--- src/rtl/fetch_pkg.sv ---
// Shared types for the instruction-fetch block: FSM states, fetch-queue entry, NOP encoding.
package fetch_pkg;

  typedef enum logic [1:0] {
    IDLE,
    FETCH,
    FAULT
  } fetch_state_t;

  typedef struct packed {
    logic [31:0] pc;
    logic [31:0] instr;
    logic        fault;
  } fq_entry_t;

  localparam logic [31:0] NOP_INSTR = 32'h0000_0013;

endpackage

--- src/rtl/fetch_if.sv ---
// Memory-side and decode-side signal bundle of the fetch sequencer.
// The out_fault member exists only when FETCH_FAULT_EN is defined.
interface fetch_if #(
  parameter int FQ_DEPTH = 4
);
  logic                      fetch_en;
  logic [31:0]               imem_addr;
  logic [31:0]               imem_data;
  logic                      redirect_valid;
  logic [31:0]               redirect_pc;
  logic                      out_valid;
  logic                      out_ready;
  logic [31:0]               out_pc;
  logic [31:0]               out_instr;
  logic [$clog2(FQ_DEPTH):0] fq_count;
`ifdef FETCH_FAULT_EN
  logic                      out_fault;
`endif

  modport master (
    input  fetch_en, imem_data, redirect_valid, redirect_pc, out_ready,
    output imem_addr, out_valid, out_pc, out_instr, fq_count
`ifdef FETCH_FAULT_EN
    , output out_fault
`endif
  );

  modport slave (
    output fetch_en, imem_data, redirect_valid, redirect_pc, out_ready,
    input  imem_addr, out_valid, out_pc, out_instr, fq_count
`ifdef FETCH_FAULT_EN
    , input out_fault
`endif
  );

endinterface

--- src/rtl/fetch_fifo.sv ---
// Synchronous fetch queue of fq_entry_t; flush overrides push and pop in the same cycle.
module fetch_fifo
  import fetch_pkg::*;
#(
  parameter int DEPTH = 4
) (
  input  logic                   clk,
  input  logic                   rst,
  input  logic                   push,
  input  fq_entry_t              push_data,
  input  logic                   pop,
  input  logic                   flush,
  output fq_entry_t              head,
  output logic                   full,
  output logic                   empty,
  output logic [$clog2(DEPTH):0] count
);

  localparam int AW = $clog2(DEPTH);

  fq_entry_t      mem_q [DEPTH];
  fq_entry_t      mem_d [DEPTH];
  logic [AW-1:0]  rd_ptr_q, rd_ptr_d;
  logic [AW-1:0]  wr_ptr_q, wr_ptr_d;
  logic [AW:0]    count_q, count_d;
  logic           do_push, do_pop;

  assign full    = (count_q == (AW+1)'(DEPTH));
  assign empty   = (count_q == '0);
  assign do_pop  = pop && !empty;
  // A pop frees the slot the push is about to take, so full+pop still accepts a push.
  assign do_push = push && (!full || do_pop);

  always_comb begin
    mem_d    = mem_q;
    rd_ptr_d = rd_ptr_q;
    wr_ptr_d = wr_ptr_q;
    count_d  = count_q;
    if (flush) begin
      rd_ptr_d = '0;
      wr_ptr_d = '0;
      count_d  = '0;
    end else begin
      if (do_push) begin
        mem_d[wr_ptr_q] = push_data;
        wr_ptr_d        = wr_ptr_q + 1'b1;
      end
      if (do_pop) begin
        rd_ptr_d = rd_ptr_q + 1'b1;
      end
      case ({do_push, do_pop})
        2'b10:   count_d = count_q + 1'b1;
        2'b01:   count_d = count_q - 1'b1;
        default: count_d = count_q;
      endcase
    end
  end

  always_ff @(posedge clk) begin
    if (rst) begin
      for (int i = 0; i < DEPTH; i++) begin
        mem_q[i] <= '0;
      end
      rd_ptr_q <= '0;
      wr_ptr_q <= '0;
      count_q  <= '0;
    end else begin
      mem_q    <= mem_d;
      rd_ptr_q <= rd_ptr_d;
      wr_ptr_q <= wr_ptr_d;
      count_q  <= count_d;
    end
  end

  assign head  = mem_q[rd_ptr_q];
  assign count = count_q;

endmodule

--- src/rtl/fetch_ctrl.sv ---
// Instruction-fetch sequencer: owns the pc, fills the fetch queue and handles redirects.
// Optional FETCH_FAULT_EN adds out_fault and a FAULT state for misaligned/out-of-range pcs.
module fetch_ctrl
  import fetch_pkg::*;
#(
  parameter logic [31:0] RESET_PC   = 32'h0000_0000,
  parameter int          FQ_DEPTH   = 4,
  parameter int          IMEM_WORDS = 1024
) (
  input  logic     clk,
  input  logic     rst,
  fetch_if.master  bus
);

  if (FQ_DEPTH < 2 || (FQ_DEPTH & (FQ_DEPTH - 1)) != 0 || IMEM_WORDS < 1) begin : g_bad_params
    $error("fetch_ctrl: FQ_DEPTH must be a power of 2 >= 2 and IMEM_WORDS >= 1");
  end

  fetch_state_t              state_q, state_d;
  logic [31:0]               pc_q, pc_d;
  fq_entry_t                 push_entry;
  fq_entry_t                 head;
  logic                      full, empty, pop, push_ok;
  logic [$clog2(FQ_DEPTH):0] count;

  assign pop     = !empty && bus.out_ready;
  assign push_ok = (state_q == FETCH) && bus.fetch_en && !bus.redirect_valid && (!full || pop);

`ifdef FETCH_FAULT_EN
  logic pc_bad;
  assign pc_bad = (pc_q[1:0] != 2'b00) || ({2'b00, pc_q[31:2]} >= 32'(IMEM_WORDS));
`endif

  // A redirect overrides both the normal state transition and the pc increment.
  always_comb begin
    state_d    = state_q;
    pc_d       = pc_q;
    push_entry = '{pc: pc_q, instr: bus.imem_data, fault: 1'b0};
    case (state_q)
      IDLE:    if (bus.fetch_en)  state_d = FETCH;
      FETCH:   if (!bus.fetch_en) state_d = IDLE;
      default: state_d = state_q;
    endcase
    if (push_ok) begin
`ifdef FETCH_FAULT_EN
      if (pc_bad) begin
        push_entry.instr = NOP_INSTR;
        push_entry.fault = 1'b1;
        state_d          = FAULT;
      end else begin
        pc_d = pc_q + 32'd4;
      end
`else
      pc_d = pc_q + 32'd4;
`endif
    end
    if (bus.redirect_valid) begin
      pc_d    = bus.redirect_pc;
      state_d = bus.fetch_en ? FETCH : IDLE;
    end
  end

  always_ff @(posedge clk) begin
    if (rst) begin
      state_q <= IDLE;
      pc_q    <= RESET_PC;
    end else begin
      state_q <= state_d;
      pc_q    <= pc_d;
    end
  end

  fetch_fifo #(
    .DEPTH (FQ_DEPTH)
  ) u_fifo (
    .clk       (clk),
    .rst       (rst),
    .push      (push_ok),
    .push_data (push_entry),
    .pop       (pop),
    .flush     (bus.redirect_valid),
    .head      (head),
    .full      (full),
    .empty     (empty),
    .count     (count)
  );

  assign bus.imem_addr = pc_q;
  assign bus.out_valid = !empty;
  assign bus.out_pc    = head.pc;
  assign bus.out_instr = head.instr;
  assign bus.fq_count  = count;
`ifdef FETCH_FAULT_EN
  assign bus.out_fault = head.fault;
`else
  logic unused_fault;
  assign unused_fault = head.fault;
`endif

endmodule
--- src/flat_wrapper.sv ---
// flat-port wrapper written by rule: the top's interface ports become plain ports
module fetch_ctrl_flat import fetch_pkg::*;
#(
  parameter logic [31:0] RESET_PC   = 32'h0000_0000,
  parameter int          FQ_DEPTH   = 4,
  parameter int          IMEM_WORDS = 1024
)
  (clk, rst, bus_fetch_en, bus_imem_data, bus_redirect_valid, bus_redirect_pc, bus_out_ready, bus_imem_addr, bus_out_valid, bus_out_pc, bus_out_instr, bus_fq_count);
  fetch_if #(.FQ_DEPTH(FQ_DEPTH)) bus_i ();
  input  logic clk;
  input  logic rst;
  input wire logic [$bits(bus_i.fetch_en)-1:0] bus_fetch_en;
  input wire logic [$bits(bus_i.imem_data)-1:0] bus_imem_data;
  input wire logic [$bits(bus_i.redirect_valid)-1:0] bus_redirect_valid;
  input wire logic [$bits(bus_i.redirect_pc)-1:0] bus_redirect_pc;
  input wire logic [$bits(bus_i.out_ready)-1:0] bus_out_ready;
  output wire logic [$bits(bus_i.imem_addr)-1:0] bus_imem_addr;
  output wire logic [$bits(bus_i.out_valid)-1:0] bus_out_valid;
  output wire logic [$bits(bus_i.out_pc)-1:0] bus_out_pc;
  output wire logic [$bits(bus_i.out_instr)-1:0] bus_out_instr;
  output wire logic [$bits(bus_i.fq_count)-1:0] bus_fq_count;
  assign bus_i.fetch_en = bus_fetch_en;
  assign bus_i.imem_data = bus_imem_data;
  assign bus_i.redirect_valid = bus_redirect_valid;
  assign bus_i.redirect_pc = bus_redirect_pc;
  assign bus_i.out_ready = bus_out_ready;
  assign bus_imem_addr = bus_i.imem_addr;
  assign bus_out_valid = bus_i.out_valid;
  assign bus_out_pc = bus_i.out_pc;
  assign bus_out_instr = bus_i.out_instr;
  assign bus_fq_count = bus_i.fq_count;
  fetch_ctrl #(.RESET_PC(RESET_PC), .FQ_DEPTH(FQ_DEPTH), .IMEM_WORDS(IMEM_WORDS)) u_core (.clk(clk), .rst(rst), .bus(bus_i));
endmodule
--- config.mk ---
export PLATFORM = asap7
export DESIGN_NAME = fetch_ctrl_flat
export DESIGN_NICKNAME = d
export VERILOG_FILES = /design/src/rtl/fetch_pkg.sv /design/src/rtl/fetch_if.sv /design/src/rtl/fetch_fifo.sv /design/src/rtl/fetch_ctrl.sv /design/src/flat_wrapper.sv
export SDC_FILE = /design/constraint.sdc
export NUM_CORES = 1
export LEC_CHECK = 0
export BUFFER_PORTS_ARGS = -buffer_cell BUFx2_ASAP7_75t_R
export CAP_MARGIN = 5
export CORE_MARGIN = 1.2
export CORE_UTILIZATION = 60
export CORNER = BC
export CTS_CLUSTER_DIAMETER = 8
export DETAILED_ROUTE_END_ITERATION = 16
export GPL_ROUTABILITY_DRIVEN = 0
export PLACE_DENSITY = 0.89
export SLEW_MARGIN = 5
export SYNTH_ARGS = -nofsm -noshare
export SYNTH_HDL_FRONTEND = slang
export SYNTH_SLANG_ARGS = --single-unit
--- constraint.sdc ---
# times in ps, capacitances in fF
create_clock -name clk -period 220 [get_ports clk]
set_input_delay 33 -clock clk [delete_from_list [all_inputs] [get_ports clk]]
set_output_delay 33 -clock clk [all_outputs]
set_load 1 [all_outputs]
Word-level counts from Yosys, hierarchy flattened
Cells that the tools add are included.
Widths: inputs -> output; s select.
- bits in registers: 301
- input port bits: 69
- output and inout port bits: 100
- $add $sub $neg: 5
- $lt $le $gt $ge: 3
- equality and inequality tests: 6
- muxes and demuxes: 14
- bitwise operators: 3
- reduce and logical (&&, ||, !) cells: 20
- operators with widths (operator ; number):
    $bwmux 260 ; 1
    $mux 65 ; 3
    $bmux 65 s2 ; 1
    $demux 65 s2 ; 1
    $mux 32 ; 2
    $add 32x3->32 const B ; 1
    $logic_and 1x1->1 ; 7
    $ge 3x3->1 const B ; 2
    $mux 2 ; 3
    $ne 3x3->1 const B ; 2
    $not 2->3 ; 2
    $pmux 3 s2 ; 1
    $add 2x1->2 const B ; 2
    $eq 2x1->1 const B ; 2
    $pmux 2 s2 ; 1
    $reduce_bool 2->1 ; 2
    $add 3x1->3 const B ; 1
    $eq 3x3->1 const B ; 1
    $logic_not 1->1 ; 3
    $logic_not 3->1 ; 1
    $lt 3x1->1 const B ; 1
    $reduce_and 3->1 ; 1
    $reduce_bool 3->1 ; 1
    $sub 3x1->3 const B ; 1
    7 further kinds ; 8

Depth between registers and ports, before layout
Gate-level depths: netlist of the first run.
- word-level depth: 8
- mapped depth: 8

By module
A second synthesis of the first run with hierarchy kept.
- cells, all modules: 1865
- area, all modules: 224.809 sq um
- modules (own cells, without submodules) (module ; times used ; cells an instance ; area each (sq um) ; seq. area each (sq um)):
    fetch_fifo ; 1 ; 1584 ; 191.669 ; 77.857
    fetch_ctrl ; 1 ; 281 ; 33.140 ; 9.623

Worst setup path after synthesis of the first run
OpenSTA, ideal clock, no wires.
- path type: flip-flop to flip-flop
- start: register u_core.pc_q[11] (netlist: u_core.bus.imem_addr[11])
- end: register u_core.pc_q[25] (netlist: u_core.bus.imem_addr[25])
- library setup time: 15.3 ps
- arrival: 191.7 ps
- slack: 13.0 ps
- cell stages (with the launch flop): 8
- clock period less this slack: 207.0 ps
- path through: DFFHQNx1 > BUFx6f > OR5x1 > OR3x2 > BUFx6f > OR5x1 > NAND2x1 > AO32x2
- cells in the longest elaborated chain, start to end: 3
- ends and longest elaborated chain (item ; line ; text):
    start: declaration ; fetch_ctrl.sv:20 ; logic [31:0] pc_q, pc_d;
    start signal: assignment ; fetch_ctrl.sv:69 ; pc_q <= pc_d;
    $add 32x3->32 ; fetch_ctrl.sv:54 ; pc_d = pc_q + 32'd4;
    $mux 32 ; fetch_ctrl.sv:44 ; if (push_ok) begin
    $mux 32 ; fetch_ctrl.sv:57 ; if (bus.redirect_valid) begin
No other way between the ends. The select of a mux whose other input is x is not followed.
A chain may end at the register's enable or synchronous reset.

Worst setup path after layout of the first run
- start: register u_core.u_fifo.rd_ptr_q[0]
- end: output port bus_out_instr[31]
- cells in the longest elaborated chain, start to end: 4
- ends and longest elaborated chain (item ; line ; text):
    start: declaration ; fetch_fifo.sv:23 ; logic [AW-1:0] rd_ptr_q, rd_ptr_d;
    start signal: assignment ; fetch_fifo.sv:69 ; rd_ptr_q <= rd_ptr_d;
    $not 2->3 (not written as such) ; fetch_fifo.sv:75 ; assign head = mem_q[rd_ptr_q];
    $bmux 65 s2 ; fetch_fifo.sv:75 ;
    $mux 65 (not written as such) (2 in a row) ; fetch_fifo.sv:75 ;
    end: declaration ; flat_wrapper.sv:20 ; output wire logic [$bits(bus_i.out_instr)-1:0] bus_out_instr;
No other way between the ends. The select of a mux whose other input is x is not followed.

==> run_results.csv, run 1 <==
group,metric,value,unit
place,dp_hpwl,3050,um
global_route,overflow,0,
cts,htree_levels,2,
hold_path,hp-start,"bus_redirect_pc[15]",
setup_path,critPathLaunch,"u_core.u_fifo.rd_ptr_q[0]",
drt,vias,16500,
drt,detail_route.wl_per_cell,2.31,um
global_route,grt_pass1_wl,7570,um
sta,rsz0062_at_grt,"true",
setup_path,r2r_slack,6,ps
synthesis,synth-xor-area-share,0.00306,
sta,slew_headroom,0.641,
layout,drive_gt1_frac,0.464,
sta,skew,5.04,ps
floorplanning,io_pins,169,
pwr,p_switching,927,uW
floorplanning,die_h,21.1,um
layout,diodes,0,
global_route,grt_max_degree,101,
place,place_ws,5.49,ps
layout,fillCellCount,1539,
synthesis,synth-seq-cells,296,
setup_path,endpoint_kind,"output pin",
synthesis,netlist_area,210,um2
hold_path,hold_class,"in2reg",
floorplanning,die_area,445,um2
layout,area_growth_syn_to_layout,16.6,%
pwr,p_per_area,16900,nW/um2
floorplanning,die_x,21.1,um
pwr,p_clk_frac,0.400,
synthesis,syn_nets,1727,
floorplanning,core_area,342,um2
layout,layout.area.seq,86.4,um2
sta,fin_crit_sh,1.24,
sta,fmax,3.67,GHz
status,violations,"setup timing",
setup_path,critPathArrivalTime,239,ps
synthesis,yosys.area_share.simple,0.208,
cts,cts_buffers,35,
synthesis,synth_compound_area_frac,0.279,
cts,tritoncts,"built",
synthesis,synth_area_leaders,"DFFHQNx1 41%, OA211x2 18%, NAND2x1 12%, AO21x1 5.8%, BUFx2 4.2%",
synthesis,async_flop_share,0,
synthesis,ys.flop_type,"DFFHQNx1",
synthesis,ys_seq_area_frac,0.411,
drt,drc,0,
setup_path,critPathMaxFanout,17,
cts,clkLatencyLatePin,70,ps
pwr,p_comb_frac,0.093,
place,place_area,223,um2
drt,drt_iter0_markers,462,
synthesis,synth_warnings,1,
setup_path,critPathKind,"reg2out",
sta,slew_violations,0,
drt,wl,4840,um
drt,antenna_left,0,
setup_path,cp.required,187,ps
flow_run,maxCapViolations,0,
synthesis,syn_inst,1658,
synthesis,yosysTopAreaCell,"DFFHQNx1",
layout,multi_input_area,103,um2
global_route,grt_usage,0.125,
place,portBuffers,168,
sta,tightest_slew,115,ps
synthesis,yosysUniqueCellTypes,34,
sta,setup_viol,64,
setup_path,critPathLaunchType,"flip-flop",
cts,cts_buffer_depth,3,
synthesis,synth_comb_area_leader,"compound AO/OA/AOI/OAI gates",
drt,viasPerCell,7.88,
cts,cts_sinks,296,
pwr,ir_drop,5210,uV
cts,clkSlewWorstSetupHoldPaths,12,ps
setup_path,reg2reg_to,"u_core.bus.imem_addr[9]",
sta,tns,-2913,ps
pwr,intPower,3.20,mW
layout,fin_cells,2091,
drt,drt_first_pass_iters,4,
floorplanning,rows,68,
pwr,switching_share,0.225,
global_route,grt_pass1_vias,15000,
pwr,leakage,180,nW
synthesis,avgSynthCellArea,0.127,um2
setup_path,worstRegToRegCells,7,
layout,stdcell_area,245,um2
sta,min_period,272,ps
layout,nets,2006,
place,dp.cells,1893,
setup_path,r2r_start,"u_core.state_q[0]",
cts,cts-root-buf,"BUFx4",
sta,hold_viol,0,
floorplanning,start_util,0.614,
sta,layout_setup_ws,-52.4,ps
pwr,pwr-share-seq,0.506,
synthesis,yosys.area_share.adder,0,
setup_path,crit_end,"bus_out_instr[31]",
status,status,"finished, violations left",
synthesis,synth_top_area_frac,0.411,
flip-flops by register name, indices dropped and copies added, names as in the netlist:
register / flops
u_core.bus.imem_addr: 32
u_core.state_q: 1
u_core.u_fifo.count: 3
u_core.u_fifo.mem_q: 256
u_core.u_fifo.rd_ptr_q: 2
u_core.u_fifo.wr_ptr_q: 2
layer usage:
layer | track usage | vias up | wire (um)
M7 | 0 | - | 0
M2 | 0.299 | 8786 | 1670
M4 | 0.0315 | 130 | 674
M6 | 0 | 0 | 0
M1 | - | 6213 | -
M5 | 0.0194 | 0 | 96
M3 | 0.257 | 1353 | 2400
per-stage QoR:
step / power [mW] / util / hold WS, ps
2_1_floorplan: 2.36 / - / 35.5
3_3_place_gp: 2.46 / 0.652 / 48.8
3_5_place_dp: 2.47 / 0.652 / 49.1
4_1_cts: 4.11 / 0.714 / 0.0711
5_1_grt: 4.20 / 0.715 / 1.03
6_report: 4.12 / 0.715 / 4.41
cells in the mapped netlist, types with 2 or more instances:
master / instances
OAI21x1: 2
NOR2x1: 76
BUFx2: 120
OR5x1: 2
OR3x2: 2
OR2x2: 74
XNOR2x2: 4
AOI211x1: 3
AO21x1: 139
NAND2x1: 279
AND3x1: 6
AO22x1: 13
OR4x1: 14
BUFx4f: 19
BUFx3: 14
OA211x2: 325
AND2x2: 12
OA21x2: 17
AO32x1: 22
INVx1: 173
AOI21x1: 4
DFFHQNx1: 296
BUFx6f: 7
OR3x1: 24
OA31x2: 2
kinds of logic after synthesis:
logic type      count (synthesis)
xor+xnor                        4
flops                         296
simple gates                  493
compound gates                532
buf+inv                       333
worst min-delay path by stage:
stage                                          end  slack (ps)  cells past startpoint
after global placement     u_core.bus.imem_addr[7]          49                      3
final                     u_core.bus.imem_addr[15]           4                      4
after floorplan            u_core.bus.imem_addr[8]          36                      2
after detailed placement   u_core.bus.imem_addr[8]          49                      3
after global routing      u_core.bus.imem_addr[15]           1                      4
after CTS                 u_core.bus.imem_addr[26]        0.07                      4
cell usage in the layout, fill, tap and decap left out, types with 13 or more instances in the layout:
cell type  instances
BUFx8             32
NAND2x1          276
BUFx6f            21
OA211x2          325
NOR2x1            76
OA21x2            17
BUFx3            107
OR3x1             22
BUFx2            259
DFFHQNx1         294
BUFx4f            16
AO32x1            22
AO22x1            13
OR4x1             14
INVx1            171
OR2x2             74
AO21x1           139
worst max-delay path, stage by stage (launching register included):
cell and delay, ps:
DFFHQNx3 55, BUFx12f 19, BUFx12f 19, NAND2x1 10, OA211x2 27, AO21x1 16, BUFx2 14
power by group through the flow:
stage / logic [mW] / clock network (mW) / registers [mW]
2_1_floorplan: 0.208 / 0 / 2.15
6_report: 0.385 / 1.65 / 2.09
4_1_cts: 0.378 / 1.64 / 2.09
3_5_place_dp: 0.318 / 0 / 2.15
5_1_grt: 0.400 / 1.71 / 2.09
3_3_place_gp: 0.315 / 0 / 2.15
final cells by class:
class                      count  area share
tap                          136      0.0162
multi-input combinational   1029       0.421
sequential                   296       0.353
clock buffer                  55      0.0339
timing repair buffer         402       0.145
inverter                     173      0.0312
timing repair:
item / CTS / global route
endpoints found under the hold margin: 98 / 4
cloned: 6 / 1
hold buffers: 128 / 4
resized for setup: 72 / 7
setup buffers: 4 / 0
setup endpoints to repair: 64 / 64
No activity file was read; power rests on OpenSTA's default activity.
==> run 2: changes to the inputs <==
TNS_END_PERCENT = 30   (was unset)
==> run_results.csv, run 2 (synthesis gave the netlist of run 1 again) <==
group,metric,value,unit
status,status,"finished, violations left",
status,violations,"setup timing",
pwr,ir_drop,5300,uV
floorplanning,start_util,0.614,
setup_path,critPathLaunch,"u_core.u_fifo.rd_ptr_q[0]",
sta,hold_viol,0,
drt,wl,4780,um
cts,cts_buffer_depth,3,
sta,slew_violations,0,
layout,final_common_cell,"OA211x2",
global_route,grt_pass1_wl,7460,um
sta,skew,4.90,ps
layout,drive_gt1_frac,0.463,
hold_path,hold_class,"in2reg",
sta,fmax,3.68,GHz
cts,clkSlewWorstSetupHoldPaths,12,ps
place,dp_hpwl,3050,um
pwr,p_total,4.12,mW
setup_path,critPathMaxFanout,24,
floorplanning,die_area,445,um2
cts,cts_sinks,296,
layout,largest_reg_flops,256,
drt,drt_first_pass_iters,4,
global_route,grt_max_degree,101,
layout,largest_register,"u_core.u_fifo.mem_q",
flow_run,maxCapViolations,0,
sta,layout_setup_ws,-52.0,ps
sta,fin_crit_sh,1.24,
sta,slew_headroom,0.648,
setup_path,cp.required,187,ps
cts,cts-root-buf,"BUFx4",
drt,dr_wl_m4,674,um
setup_path,endpoint_kind,"output pin",
drt,drc,0,
layout,layout_common_cells,"325 x OA211x2, 294 x DFFHQNx1, 278 x NAND2x1, 261 x BUFx2, 171 x INVx1",
layout,stdcell_area,245,um2
floorplanning,die_x,21.1,um
cts,clkLatencyLatePin,70,ps
sta,rsz0062_at_grt,"true",
cts,cts_buffers,35,
sta,setup_viol,64,
cts,htree_levels,2,
pwr,p_per_area,16800,nW/um2
drt,viasPerCell,7.87,
sta,finalHoldWorstSlack,3.04,ps
setup_path,critPathLaunchType,"flip-flop",
setup_path,worstRegToRegCells,6,
place,place_area,223,um2
place,portBuffers,168,
floorplanning,io_pins,169,
layout,diodes,0,
floorplanning,rows,68,
sta,tightest_slew,113,ps
floorplanning,core_area,342,um2
sta,min_period,272,ps
setup_path,critPathKind,"reg2out",
layout,area_growth_syn_to_layout,16.5,%
cts,tritoncts,"built",
layout,nets,2006,
global_route,overflow,0,
setup_path,r2r_slack,5,ps
drt,vias,16500,
global_route,grt_usage,0.124,
drt,m3_length,2360,um
setup_path,crit_end,"bus_out_instr[2]",
setup_path,reg2reg_to,"u_core.u_fifo.mem_q[135]",
floorplanning,die_h,21.1,um
layout,fillCellCount,1556,
drt,drt_iter0_markers,479,
global_route,grt_pass1_vias,14900,
drt,antenna_left,0,
drt,detail_route.wl_per_cell,2.29,um
setup_path,r2r_start,"u_core.state_q[0]",
pwr,leakage,180,nW
hold_path,hp-start,"bus_redirect_pc[15]",
setup_path,critPathArrivalTime,239,ps
drt,drt-m2-wl,1660,um
==> run 2: cell types whose count changed in the layout (fill, tap and decap cells not counted) <==
cell,before,now
BUFx2,259,261
BUFx3,107,105
BUFx4f,16,15
BUFx6f,21,22
NAND2x1,276,278
NAND2x2,3,1
==> run 2: worst max-delay path: stages, from the launching register on <==
cell      delay (ps)
DFFHQNx3          56
BUFx12f           19
BUFx12f           18
NAND2x1            9
OA211x2           27
AO21x1            16
BUFx3             13
==> run 2: layout make-up <==
class / instances / area (um2) / area share
Inverter: 173 / 7.63 / 0.0312
Tap cell: 136 / 3.97 / 0.0162
Clock buffer: 55 / 8.30 / 0.0339
Sequential cell: 296 / 86.4 / 0.353
Multi-Input combinational cell: 1029 / 103 / 0.421
Timing Repair Buffer: 402 / 35.4 / 0.145
==> run 2: how the worst min path moves through the flow <==
stage	to	slack, ps	cells after the start
2_1_floorplan	u_core.bus.imem_addr[8]	36	2
3_3_place_gp	u_core.bus.imem_addr[7]	49	3
3_5_place_dp	u_core.bus.imem_addr[8]	49	3
4_1_cts	u_core.bus.imem_addr[26]	0.07	4
5_1_grt	u_core.bus.imem_addr[15]	0.2	4
6_report	u_core.bus.imem_addr[15]	3	4
==> run 2: report_power, final <==
part	internal [mW]	total, mW	switching (mW)	leakage (nW)
combinational	0.195	0.383	0.188	125
sequential	2.07	2.09	0.0167	48.8
clock	0.930	1.65	0.719	6.98
==> run 2: timing repair <==
item                                    CTS  global route
resized for setup                        65            11
pin swaps                                 0             2
cloned                                    5             2
setup buffers                             2             2
endpoints found under the setup margin   64            64
endpoints found under the hold margin    98             4
hold buffers                            128             4
==> run 2: per-stage QoR <==
stage	setup TNS [ps]	std cells	setup WS (ps)	utilization
6_report	-2955	2091	-52.0	0.715
5_1_grt	-3466	2091	-58.7	0.715
4_1_cts	-2948	2083	-50.0	0.712
3_5_place_dp	0	1893	5.49	0.652
3_3_place_gp	0	1893	7.37	0.652
2_1_floorplan	0	1658	13.0	-
==> run 2: metal layers <==
| layer | up-vias | GRT usage |
|---|---|---|
| M7 | - | 0 |
| M4 | 131 | 0.0323 |
| M2 | 8774 | 0.295 |
| M5 | 2 | 0.0196 |
| M1 | 6213 | - |
| M3 | 1339 | 0.253 |
| M6 | 0 | 0 |
